File: config.mk
export PLATFORM = asap7
export DESIGN_NAME = img_op_sequencer
export DESIGN_NICKNAME = d
export VERILOG_FILES = /design/src/rtl/img_op_sequencer.sv
export SDC_FILE = /design/constraint.sdc
export NUM_CORES = 1
export LEC_CHECK = 0
export ABC_CLOCK_PERIOD_IN_PS = 780
export BUFFER_PORTS_ARGS = -buffer_cell BUFx2_ASAP7_75t_R
export CAP_MARGIN = 20
export CORE_ASPECT_RATIO = 0.8
export CORE_UTILIZATION = 60
export CORNER = TC
export CTS_CLUSTER_SIZE = 20
export DETAILED_ROUTE_END_ITERATION = 6
export GPL_ROUTABILITY_DRIVEN = 0
export HOLD_SLACK_MARGIN = 15.0
export PLACE_DENSITY = 0.87
export SKIP_CTS_REPAIR_TIMING = 1
export SLEW_MARGIN = 10
export SYNTH_ARGS = -nofsm -noshare
export SYNTH_HDL_FRONTEND = slang
export SYNTH_SLANG_ARGS = --single-unit
File: constraint.sdc
# times in ps, capacitances in fF
create_clock -name clk -period 780 [get_ports clk]
set_input_delay 39 -clock clk [delete_from_list [all_inputs] [get_ports clk]]
set_output_delay 39 -clock clk [all_outputs]
set_load 1 [all_outputs]
File: src/rtl/img_op_sequencer.sv
// Command sequencer for an image pipeline: decodes register ops in IDLE and
// hands SRAM ownership to the RX, TX and two-pass separable convolution engines.
module img_op_sequencer #(
    parameter int DATA_W  = 8,
    parameter int DIM_W   = 8,
    parameter int SIGMA_W = 3
) (
    input  logic               clk,
    input  logic               rstn,
    input  logic               en,
    input  logic [3:0]         op,
    input  logic [DATA_W-1:0]  din,
    output logic [DATA_W-1:0]  dout,
    output logic               busy,
    output logic               done,
    output logic               err,
    output logic [DIM_W-1:0]   nrows,
    output logic [DIM_W-1:0]   ncols,
    output logic [SIGMA_W-1:0] sigma,
    output logic               rx_start,
    output logic               tx_start,
    output logic               conv_start,
    input  logic               rx_busy,
    input  logic               tx_busy,
    input  logic               conv_busy,
    output logic               conv_swap,
    output logic [1:0]         sram_sel
);

    localparam logic [3:0] OP_NOP       = 4'd0;
    localparam logic [3:0] OP_GET_NROWS = 4'd1;
    localparam logic [3:0] OP_GET_NCOLS = 4'd2;
    localparam logic [3:0] OP_GET_SIGMA = 4'd3;
    localparam logic [3:0] OP_SET_NROWS = 4'd4;
    localparam logic [3:0] OP_SET_NCOLS = 4'd5;
    localparam logic [3:0] OP_SET_SIGMA = 4'd6;
    localparam logic [3:0] OP_IMG_RX    = 4'd7;
    localparam logic [3:0] OP_IMG_TX    = 4'd8;
    localparam logic [3:0] OP_CONV      = 4'd9;
    localparam logic [3:0] OP_SET_MODE  = 4'd10;
    localparam logic [3:0] OP_GET_STAT  = 4'd11;
    localparam logic [3:0] OP_CLR_ERR   = 4'd12;

    localparam logic [1:0] SEL_HOLD = 2'd0;
    localparam logic [1:0] SEL_RX   = 2'd1;
    localparam logic [1:0] SEL_TX   = 2'd2;
    localparam logic [1:0] SEL_CONV = 2'd3;

    typedef enum logic [3:0] {
        S_IDLE,
        S_RX_REQ,
        S_RX_RUN,
        S_TX_REQ,
        S_TX_RUN,
        S_P1_REQ,
        S_P1_RUN,
        S_P2_REQ,
        S_P2_RUN,
        S_FINISH
    } state_t;

    state_t             r_state;
    logic [DATA_W-1:0]  r_dout;
    logic               r_err;
    logic               r_conv_swap;
    logic [DIM_W-1:0]   r_nrows;
    logic [DIM_W-1:0]   r_ncols;
    logic [SIGMA_W-1:0] r_sigma;
    logic [1:0]         r_mode;

    state_t             w_state_next;
    logic [DATA_W-1:0]  w_dout_next;
    logic               w_err_next;
    logic               w_swap_next;
    logic [DIM_W-1:0]   w_nrows_next;
    logic [DIM_W-1:0]   w_ncols_next;
    logic [SIGMA_W-1:0] w_sigma_next;
    logic [1:0]         w_mode_next;
    logic               w_rx_start;
    logic               w_tx_start;
    logic               w_conv_start;
    logic [1:0]         w_sram_sel;
    logic [DIM_W-1:0]   w_nrows_eff;
    logic [DIM_W-1:0]   w_ncols_eff;
    logic               w_unused;

    // A zero dimension would stall the engines, so it reads back and drives as 1.
    assign w_nrows_eff = (r_nrows == '0) ? DIM_W'(1) : r_nrows;
    assign w_ncols_eff = (r_ncols == '0) ? DIM_W'(1) : r_ncols;
    assign w_unused    = ^din;

    always_ff @(posedge clk or negedge rstn) begin
        if (!rstn) begin
            r_state <= S_IDLE;
        end else begin
            r_state <= w_state_next;
        end
    end

    always_comb begin
        w_state_next = r_state;
        w_dout_next  = r_dout;
        w_err_next   = r_err;
        w_swap_next  = r_conv_swap;
        w_nrows_next = r_nrows;
        w_ncols_next = r_ncols;
        w_sigma_next = r_sigma;
        w_mode_next  = r_mode;
        w_rx_start   = 1'b0;
        w_tx_start   = 1'b0;
        w_conv_start = 1'b0;
        w_sram_sel   = SEL_HOLD;
        case (r_state)
            S_IDLE: begin
                if (en) begin
                    case (op)
                        OP_NOP:       ;
                        OP_GET_NROWS: w_dout_next  = DATA_W'(w_nrows_eff);
                        OP_GET_NCOLS: w_dout_next  = DATA_W'(w_ncols_eff);
                        OP_GET_SIGMA: w_dout_next  = DATA_W'(r_sigma);
                        OP_SET_NROWS: w_nrows_next = din[DIM_W-1:0];
                        OP_SET_NCOLS: w_ncols_next = din[DIM_W-1:0];
                        OP_SET_SIGMA: w_sigma_next = din[SIGMA_W-1:0];
                        OP_IMG_RX:    w_state_next = S_RX_REQ;
                        OP_IMG_TX:    w_state_next = S_TX_REQ;
                        OP_CONV: begin
                            // Swap is settled here, before any start is raised.
                            if (r_mode[0]) begin
                                w_state_next = S_P1_REQ;
                                w_swap_next  = 1'b0;
                            end else if (r_mode[1]) begin
                                w_state_next = S_P2_REQ;
                                w_swap_next  = 1'b1;
                            end else begin
                                w_state_next = S_FINISH;
                            end
                        end
                        OP_SET_MODE:  w_mode_next  = din[1:0];
                        OP_GET_STAT:  w_dout_next  = DATA_W'({r_mode, r_err});
                        OP_CLR_ERR:   w_err_next   = 1'b0;
                        default:      w_err_next   = 1'b1;
                    endcase
                end
            end
            S_RX_REQ: begin
                w_rx_start = 1'b1;
                w_sram_sel = SEL_RX;
                if (rx_busy) w_state_next = S_RX_RUN;
            end
            S_RX_RUN: begin
                w_sram_sel = SEL_RX;
                if (!rx_busy) w_state_next = S_FINISH;
            end
            S_TX_REQ: begin
                w_tx_start = 1'b1;
                w_sram_sel = SEL_TX;
                if (tx_busy) w_state_next = S_TX_RUN;
            end
            S_TX_RUN: begin
                w_sram_sel = SEL_TX;
                if (!tx_busy) w_state_next = S_FINISH;
            end
            S_P1_REQ: begin
                w_conv_start = 1'b1;
                w_sram_sel   = SEL_CONV;
                if (conv_busy) w_state_next = S_P1_RUN;
            end
            S_P1_RUN: begin
                w_sram_sel = SEL_CONV;
                if (!conv_busy) begin
                    // Row pass finished and engine idle: safe point to flip direction.
                    if (r_mode[1]) begin
                        w_state_next = S_P2_REQ;
                        w_swap_next  = 1'b1;
                    end else begin
                        w_state_next = S_FINISH;
                    end
                end
            end
            S_P2_REQ: begin
                w_conv_start = 1'b1;
                w_sram_sel   = SEL_CONV;
                if (conv_busy) w_state_next = S_P2_RUN;
            end
            S_P2_RUN: begin
                w_sram_sel = SEL_CONV;
                if (!conv_busy) w_state_next = S_FINISH;
            end
            S_FINISH: begin
                w_state_next = S_IDLE;
            end
            default: begin
                w_state_next = S_IDLE;
            end
        endcase
    end

    always_ff @(posedge clk or negedge rstn) begin
        if (!rstn) begin
            r_dout      <= '0;
            r_err       <= 1'b0;
            r_conv_swap <= 1'b0;
            r_nrows     <= DIM_W'(8);
            r_ncols     <= DIM_W'(8);
            r_sigma     <= '0;
            r_mode      <= 2'b11;
        end else begin
            r_dout      <= w_dout_next;
            r_err       <= w_err_next;
            r_conv_swap <= w_swap_next;
            r_nrows     <= w_nrows_next;
            r_ncols     <= w_ncols_next;
            r_sigma     <= w_sigma_next;
            r_mode      <= w_mode_next;
        end
    end

    assign dout       = r_dout;
    assign err        = r_err;
    assign conv_swap  = r_conv_swap;
    assign nrows      = w_nrows_eff;
    assign ncols      = w_ncols_eff;
    assign sigma      = r_sigma;
    assign busy       = (r_state != S_IDLE);
    assign done       = (r_state == S_FINISH);
    assign rx_start   = w_rx_start;
    assign tx_start   = w_tx_start;
    assign conv_start = w_conv_start;
    assign sram_sel   = w_sram_sel;

endmodule
==> results.md, run 1 <==
- Comb power frac: 0.505
- Ys flop type: DFFASRHQNx1
- Register share of total power: 0.385
- Share of cells above drive strength 1: 0.333
- Area occupied by multi-input gates: approximately 15 um2
- Crit Path Max Fanout: 16
- PortBufs: 53
- Outcome: completed
- CP Buf/Inv Count: 0
- Die area: 88.6 um2
- Area occupied by registers: ~13 um2
- Initial Util: 0.619
- Seq/Total Area, Yosys: 0.403
- Setup TNS Final: 0 ps
- Critical path data arrival time: ~450 ps
- Peak VDD IR: 1.48 mV
- CTS tree: done
- WL/cell: 1.70 um
- DRT Pass-1 Iters: 4
- Top cell type by total area after synthesis: DFFASRHQNx1
- GR Layer Usage M3: 0.164
- Antenna cell count: 0
- Die height: 8.62 um
- Vias: between 2k and 3k
- Area growth, synth to finish: 17.8%
- Distinct cells, synth: 32
- Total of max-cap violations: 0
- R2R setup slack: 380 ps
- Final hold vios: 0
- Gr ovfl total: 0
- Worst min-delay path class: in -> reg
- FF-to-FF End: r_ncols[5]
- Layout net count: between 300 and 400
- CP cell instances: AND4x1, AND4x1, AND3x1, NOR2x1, AO21x1
- Die width: 10.3 um
- Yosys warnings: 1
- Slew margin rel.: 0.481
- Leakage: 26.9 nW
- Count of state elements after synthesis: 35
- Max incr delay on CP: 95 ps
- Clk slew on worst S/H paths: ~34 ps
- Delay-heaviest family, CP: simple AND/OR/NAND/NOR gates
- Max frequency: approximately 2500 MHz
- Iter 0 DRT Violations: 80
- Clock power share: 0.110
- DRC violation count after routing: 0
- Number of global-route vias before repair: around 2.3k
- Placed cell count: between 300 and 400
- Internal cell power: 190 uW
- Slowest cell on the critical path: DFFASRHQNx1
- Fin crit share: 0.513
- Critical R2R Launch: r_state[3]
- FILL cells: 290
- Routed wl M4: approximately 82 um
- Cell Pwr Density: between 7000 and 8000 nW/um2
- Worst Setup End Kind: flop
- Post-synth design cell area: ~33 um2
- GRT M2 Usage: 0.227
- Number of stages on the worst setup path: 5
- Routed Antenna Nets: 0
- Total GRT Usage: 0.0910
- Worst-margin pin slew: about 170 ps
- Gate Count Post-Synth: about 260
- Crit path top cell by count: AND4x1
- Final worst path period need: ~400 ps
- Routed WL: roughly 660 um
- Area post-placement: approximately 37 um2
- Pins Over Slew Limit: 0
- WS Path Type: reg -> reg
- CTS H-tree depth: 2
- Global routing's busiest layer: M2
- Core Rows: 24
- Startpoint Class: flop
- Routed M3 length: 304 um
- R2R depth: 5
- Pin count of the biggest net entering global routing: 36
- IO Count: 54
- Fin cells: ~390
- Sw power: ~110 uW
- Longest Clk Path Bufs: 2
- DRT M2 WL: 243 um
- Core area: ~53 um2
- Top-count cell post-synth: INVx1
- Final setup viols: 0
- Capture point of the worst path: r_ncols[5]
- DP HPWL: roughly 500 um
- Avg Cell Area, Syn: about 0.13 um2
- Clock Skew: between 4 and 5 ps
- First-pass GRT wire length: 1060 um
- CP required: between 800 and 900 ps
- Top post-synthesis cells by area: DFFASRHQNx1 (40%), AO21x1 (9.0%), INVx1 (5.8%)
- CTS root buf: BUFx2
- Total CTS buffers: 5
- M4 usage in global routing: 0.0250
- Synth top cells by count: INVx1 (44), DFFASRHQNx1 (35), AO21x1 (34), BUFx2 (21), NOR2x1 (17)
- Sink Count: 35
- Top cell type's share of synthesized area: 0.403
- Skew-Pair Late Insertion Delay: 52 ps
- Post-route design area: between 30 and 40 um2
- Vias/cell: 6.75
- Crit path from: r_state[3]
- Asr flop ratio synth: 1.00
- RSZ-0062 raised after global routing: no
- Sw Share: 0.378
[worst min-delay path by stage]
stage	cells after the start	from	end	slack, ps
final	3	din[3]	r_ncols[3]	19
after floorplan	0	rstn	r_mode[0]	12
after detailed placement	1	dout[5]	dout[5]	58
after CTS	2	din[3]	r_ncols[3]	2
after global placement	1	dout[7]	dout[7]	58
after global routing	3	din[4]	r_ncols[4]	16
[worst min-delay path, cell delays in order]
cell,delay (ps)
BUFx2,15
BUFx2,18
AO21x1,20
[logic make-up (layout without fill, tap and decap cells)]
group                    count (synthesis)  count (layout)  synth area share
AND/OR/NAND/NOR                         70              70             0.198
adder cells (fa/ha/maj)                  1               1           0.00399
buffers and inverters                   76             118             0.138
AO/OA/AOI/OAI                           79              79             0.251
flip-flops                              35              35             0.403
other                                    1              35           0.00133
XOR/XNOR                                 1               1           0.00487
[cells in the final DEF, fill, tap and decap left out]
master       count
XOR2x2           1
AND2x2           3
OR3x1            5
NAND2x1          8
AOI211x1         2
AO21x1          34
OA211x2         12
AND3x1          11
AO221x1          3
INVx2            3
OR4x1            8
DFFASRHQNx1     35
AND4x1           9
AO32x1           1
AND3x2           1
BUFx8            2
OA21x2          15
OAI21x1          1
INVx4            1
AO22x1           1
NOR2x1          17
AO33x2           1
INVx1           44
MAJx2            1
TIEHIx1         35
BUFx2           68
OR2x2            5
AND5x1           1
OR5x1            1
AOI21x1          9
NOR3x1           1
[registers in the layout (all words and copies together) (netlist names)]
| name | flops |
|---|---|
| r_nrows | 8 |
| r_mode | 2 |
| conv_swap | 1 |
| r_ncols | 8 |
| sigma | 3 |
| dout | 8 |
| r_state | 4 |
| err | 1 |
[routing by layer]
layer	up-vias	share of wire
M1	990	-
M2	1346	0.37
M3	240	0.46
M4	37	0.12
M5	0	0.042
M6	0	0
M7	-	0
[power groups by stage]
stage / Sequential, mW / Combinational (mW) / Clock, mW
2_1_floorplan: 0.107 / 0.136 / 0
4_1_cts: 0.117 / 0.153 / 0.0339
5_1_grt: 0.119 / 0.161 / 0.0356
6_report: 0.117 / 0.154 / 0.0336
3_3_place_gp: 0.118 / 0.151 / 0
3_5_place_dp: 0.119 / 0.152 / 0
[layout make-up]
type / count / share of cell area
Inverter: 47 / 0.0542
Multi-Input combinational cell: 151 / 0.389
Tap cell: 48 / 0.0361
Timing Repair Buffer: 63 / 0.119
Tie cell: 35 / 0.0395
Clock buffer: 7 / 0.0184
Clock inverter: 1 / 0.00226
Sequential cell: 35 / 0.342
[through the flow]
stage / setup slack (ps) / power [mW] / hold slack [ps] / util
detailed placement: 390 / 0.271 / 58.4 / 0.700
global route: 372 / 0.316 / 16.4 / 0.729
finish: 380 / 0.305 / 19.5 / 0.729
global placement: 398 / 0.269 / 57.9 / 0.700
CTS: 386 / 0.304 / 1.63 / 0.715
floorplan: 500 / 0.243 / 12.3 / -
(Power assumes the default switching activity.)
==> run 2: changes to the inputs <==
ABC_CLOCK_PERIOD_IN_PS = 350   (was 780)
CORE_UTILIZATION = 50   (was 60)
PLACE_DENSITY = 0.78   (was 0.87)
clock period = 350 ps   (was 780 ps; I/O delays follow)
==> run 2 against run 1 <==
Against the previous run:
- register-to-register slack lost 350 ps
- power grew 130%
- combinational power up 140%
- cell count is 8.8% higher
- critical path type unchanged
- clock power up 130%
- clock skew shrank 0.42 ps
- largest cell class unchanged
- via count increased by 6.6%
- sequential power grew 120%
- clock-buffer cell count unchanged
- worst hold slack lost 1.7 ps
- non-clock buffer count rose by 30
==> results.md, run 2 (synthesized netlist as in run 1, its figures left out) <==
- Area post-placement: between 30 and 40 um2
- Most common cell after layout, fill and taps aside: BUFx2
- Sink Count: 35
- Die height: between 9 and 10 um
- Area growth, synth to finish: 25.0%
- Gr ovfl total: 0
- CP required: between 400 and 500 ps
- Antenna cell count: 0
- DRT Pass-1 Iters: 4
- Outcome: completed
- Routed WL: around 700 um
- IO Count: between 50 and 60
- Util after Layout: 0.650
- Critical path data arrival time: around 380 ps
- Peak VDD IR: 3.45 mV
- WS Path Type: reg -> reg
- Worst hold path stage count: 4
- Pins Over Slew Limit: 0
- Cell Pwr Density: 17100 nW/um2
- Crit Path Max Fanout: 10
- Fin crit share: 0.927
- Clk slew on worst S/H paths: approximately 33 ps
- Startpoint Class: flop
- DRC violation count after routing: 0
- Core area: about 63 um2
- Final worst path period need: 324 ps
- Layout net count: a little under 400
- Share of cells above drive strength 1: 0.388
- Worst setup margin: 25.7 ps
- Dpl ws: roughly 44 ps
- Most frequent cells in the layout: BUFx2 (93), INVx1 (44), DFFASRHQNx1 (35), TIEHIx1 (35), AO21x1 (34)
- PortBufs: 53
- Die width: approximately 11 um
- Core Rows: 26
- Leakage: slightly below 30 nW
- Vias: 2786
- Post-route design area: around 40 um2
- Final hold vios: 0
- RSZ-0062 raised after global routing: no
- Pin count of the biggest net entering global routing: 36
- Die area: 102 um2
- Clock Skew: 4.18 ps
- Worst Setup End Kind: flop
- First-pass GRT wire length: about 1100 um
- WL/cell: about 1.7 um
- DP HPWL: just over 500 um
- Setup TNS Final: 0 ps
- Routed Antenna Nets: 0
- Initial Util: 0.520
- Total CTS buffers: 5
- Worst min-delay path class: in -> reg
- Skew-Pair Late Insertion Delay: between 50 and 60 ps
- Final setup viols: 0
- CTS H-tree depth: 2
- Area occupied by registers: 13.3 um2
- Max frequency: 3080 MHz
- Total of max-cap violations: 0
- CTS tree: done
- R2R depth: 7
- Power Total: roughly 700 uW
- Slew margin rel.: 0.571
- FILL cells: about 350
- Longest Clk Path Bufs: 2
- Area occupied by multi-input gates: around 15 um2
- Total GRT Usage: 0.0800
- Vias/cell: about 6.6
- Number of global-route vias before repair: about 2.3k
- CTS root buf: BUFx2
- Iter 0 DRT Violations: 88
- Worst-margin pin slew: around 140 ps
[run 2: cell count changes in the layout (fill, tap and decap cells not counted), sizes merged]
cell / before / now
BUF: 70 / 100
[run 2: area by class of cell]
type	instances	share of cell area
tie cells	35	0.0372
inverters	47	0.0510
multi-input cells	151	0.366
clock inverters	1	0.00177
well taps	52	0.0369
clock buffers	7	0.0181
repair buffers	93	0.167
flip-flops and latches	35	0.322
[run 2: per-layer routing]
layer	GRT usage	share of wire	up-vias	wire length (um)
M7	0	0	-	0
M2	0.195	0.36	1416	254
M5	0.0319	0.052	0	36
M1	-	-	1050	-
M4	0.0294	0.14	45	99
M6	0	0	0	0
M3	0.140	0.44	275	307
[run 2: worst paths after layout]
path / from / to / slack [ps]
max in group asynchronous: rstn / sigma[1] / 269
worst min-delay path: din[7] / r_nrows[7] / 18
worst max-delay path: r_state[1] / sigma[2] / 26
worst max register to register: r_state[1] / sigma[2] / 26
worst min register to register: dout[0] / dout[0] / 55
min in group asynchronous: rstn / r_ncols[3] / 23
[run 2: power breakdown]
part | internal, mW | switching (mW)
Sequential | 0.195 | 0.0605
Clock | 0.0371 | 0.0409
Combinational | 0.207 | 0.160
[run 2: per-stage QoR]
step	hold slack (ps)	instances
floorplan	-9.17	297
global placement	43.9	378
finish	17.8	421
CTS	-19.7	386
detailed placement	44.1	378
global route	15.5	421
[run 2: critical path, cell delays in order (launching register included)]
cell and delay (ps):
DFFASRHQNx1 93, AND4x1 61, AND4x1 40, BUFx3 29
AND3x2 43, NOR2x1 14, AO21x1 23, BUFx2 18
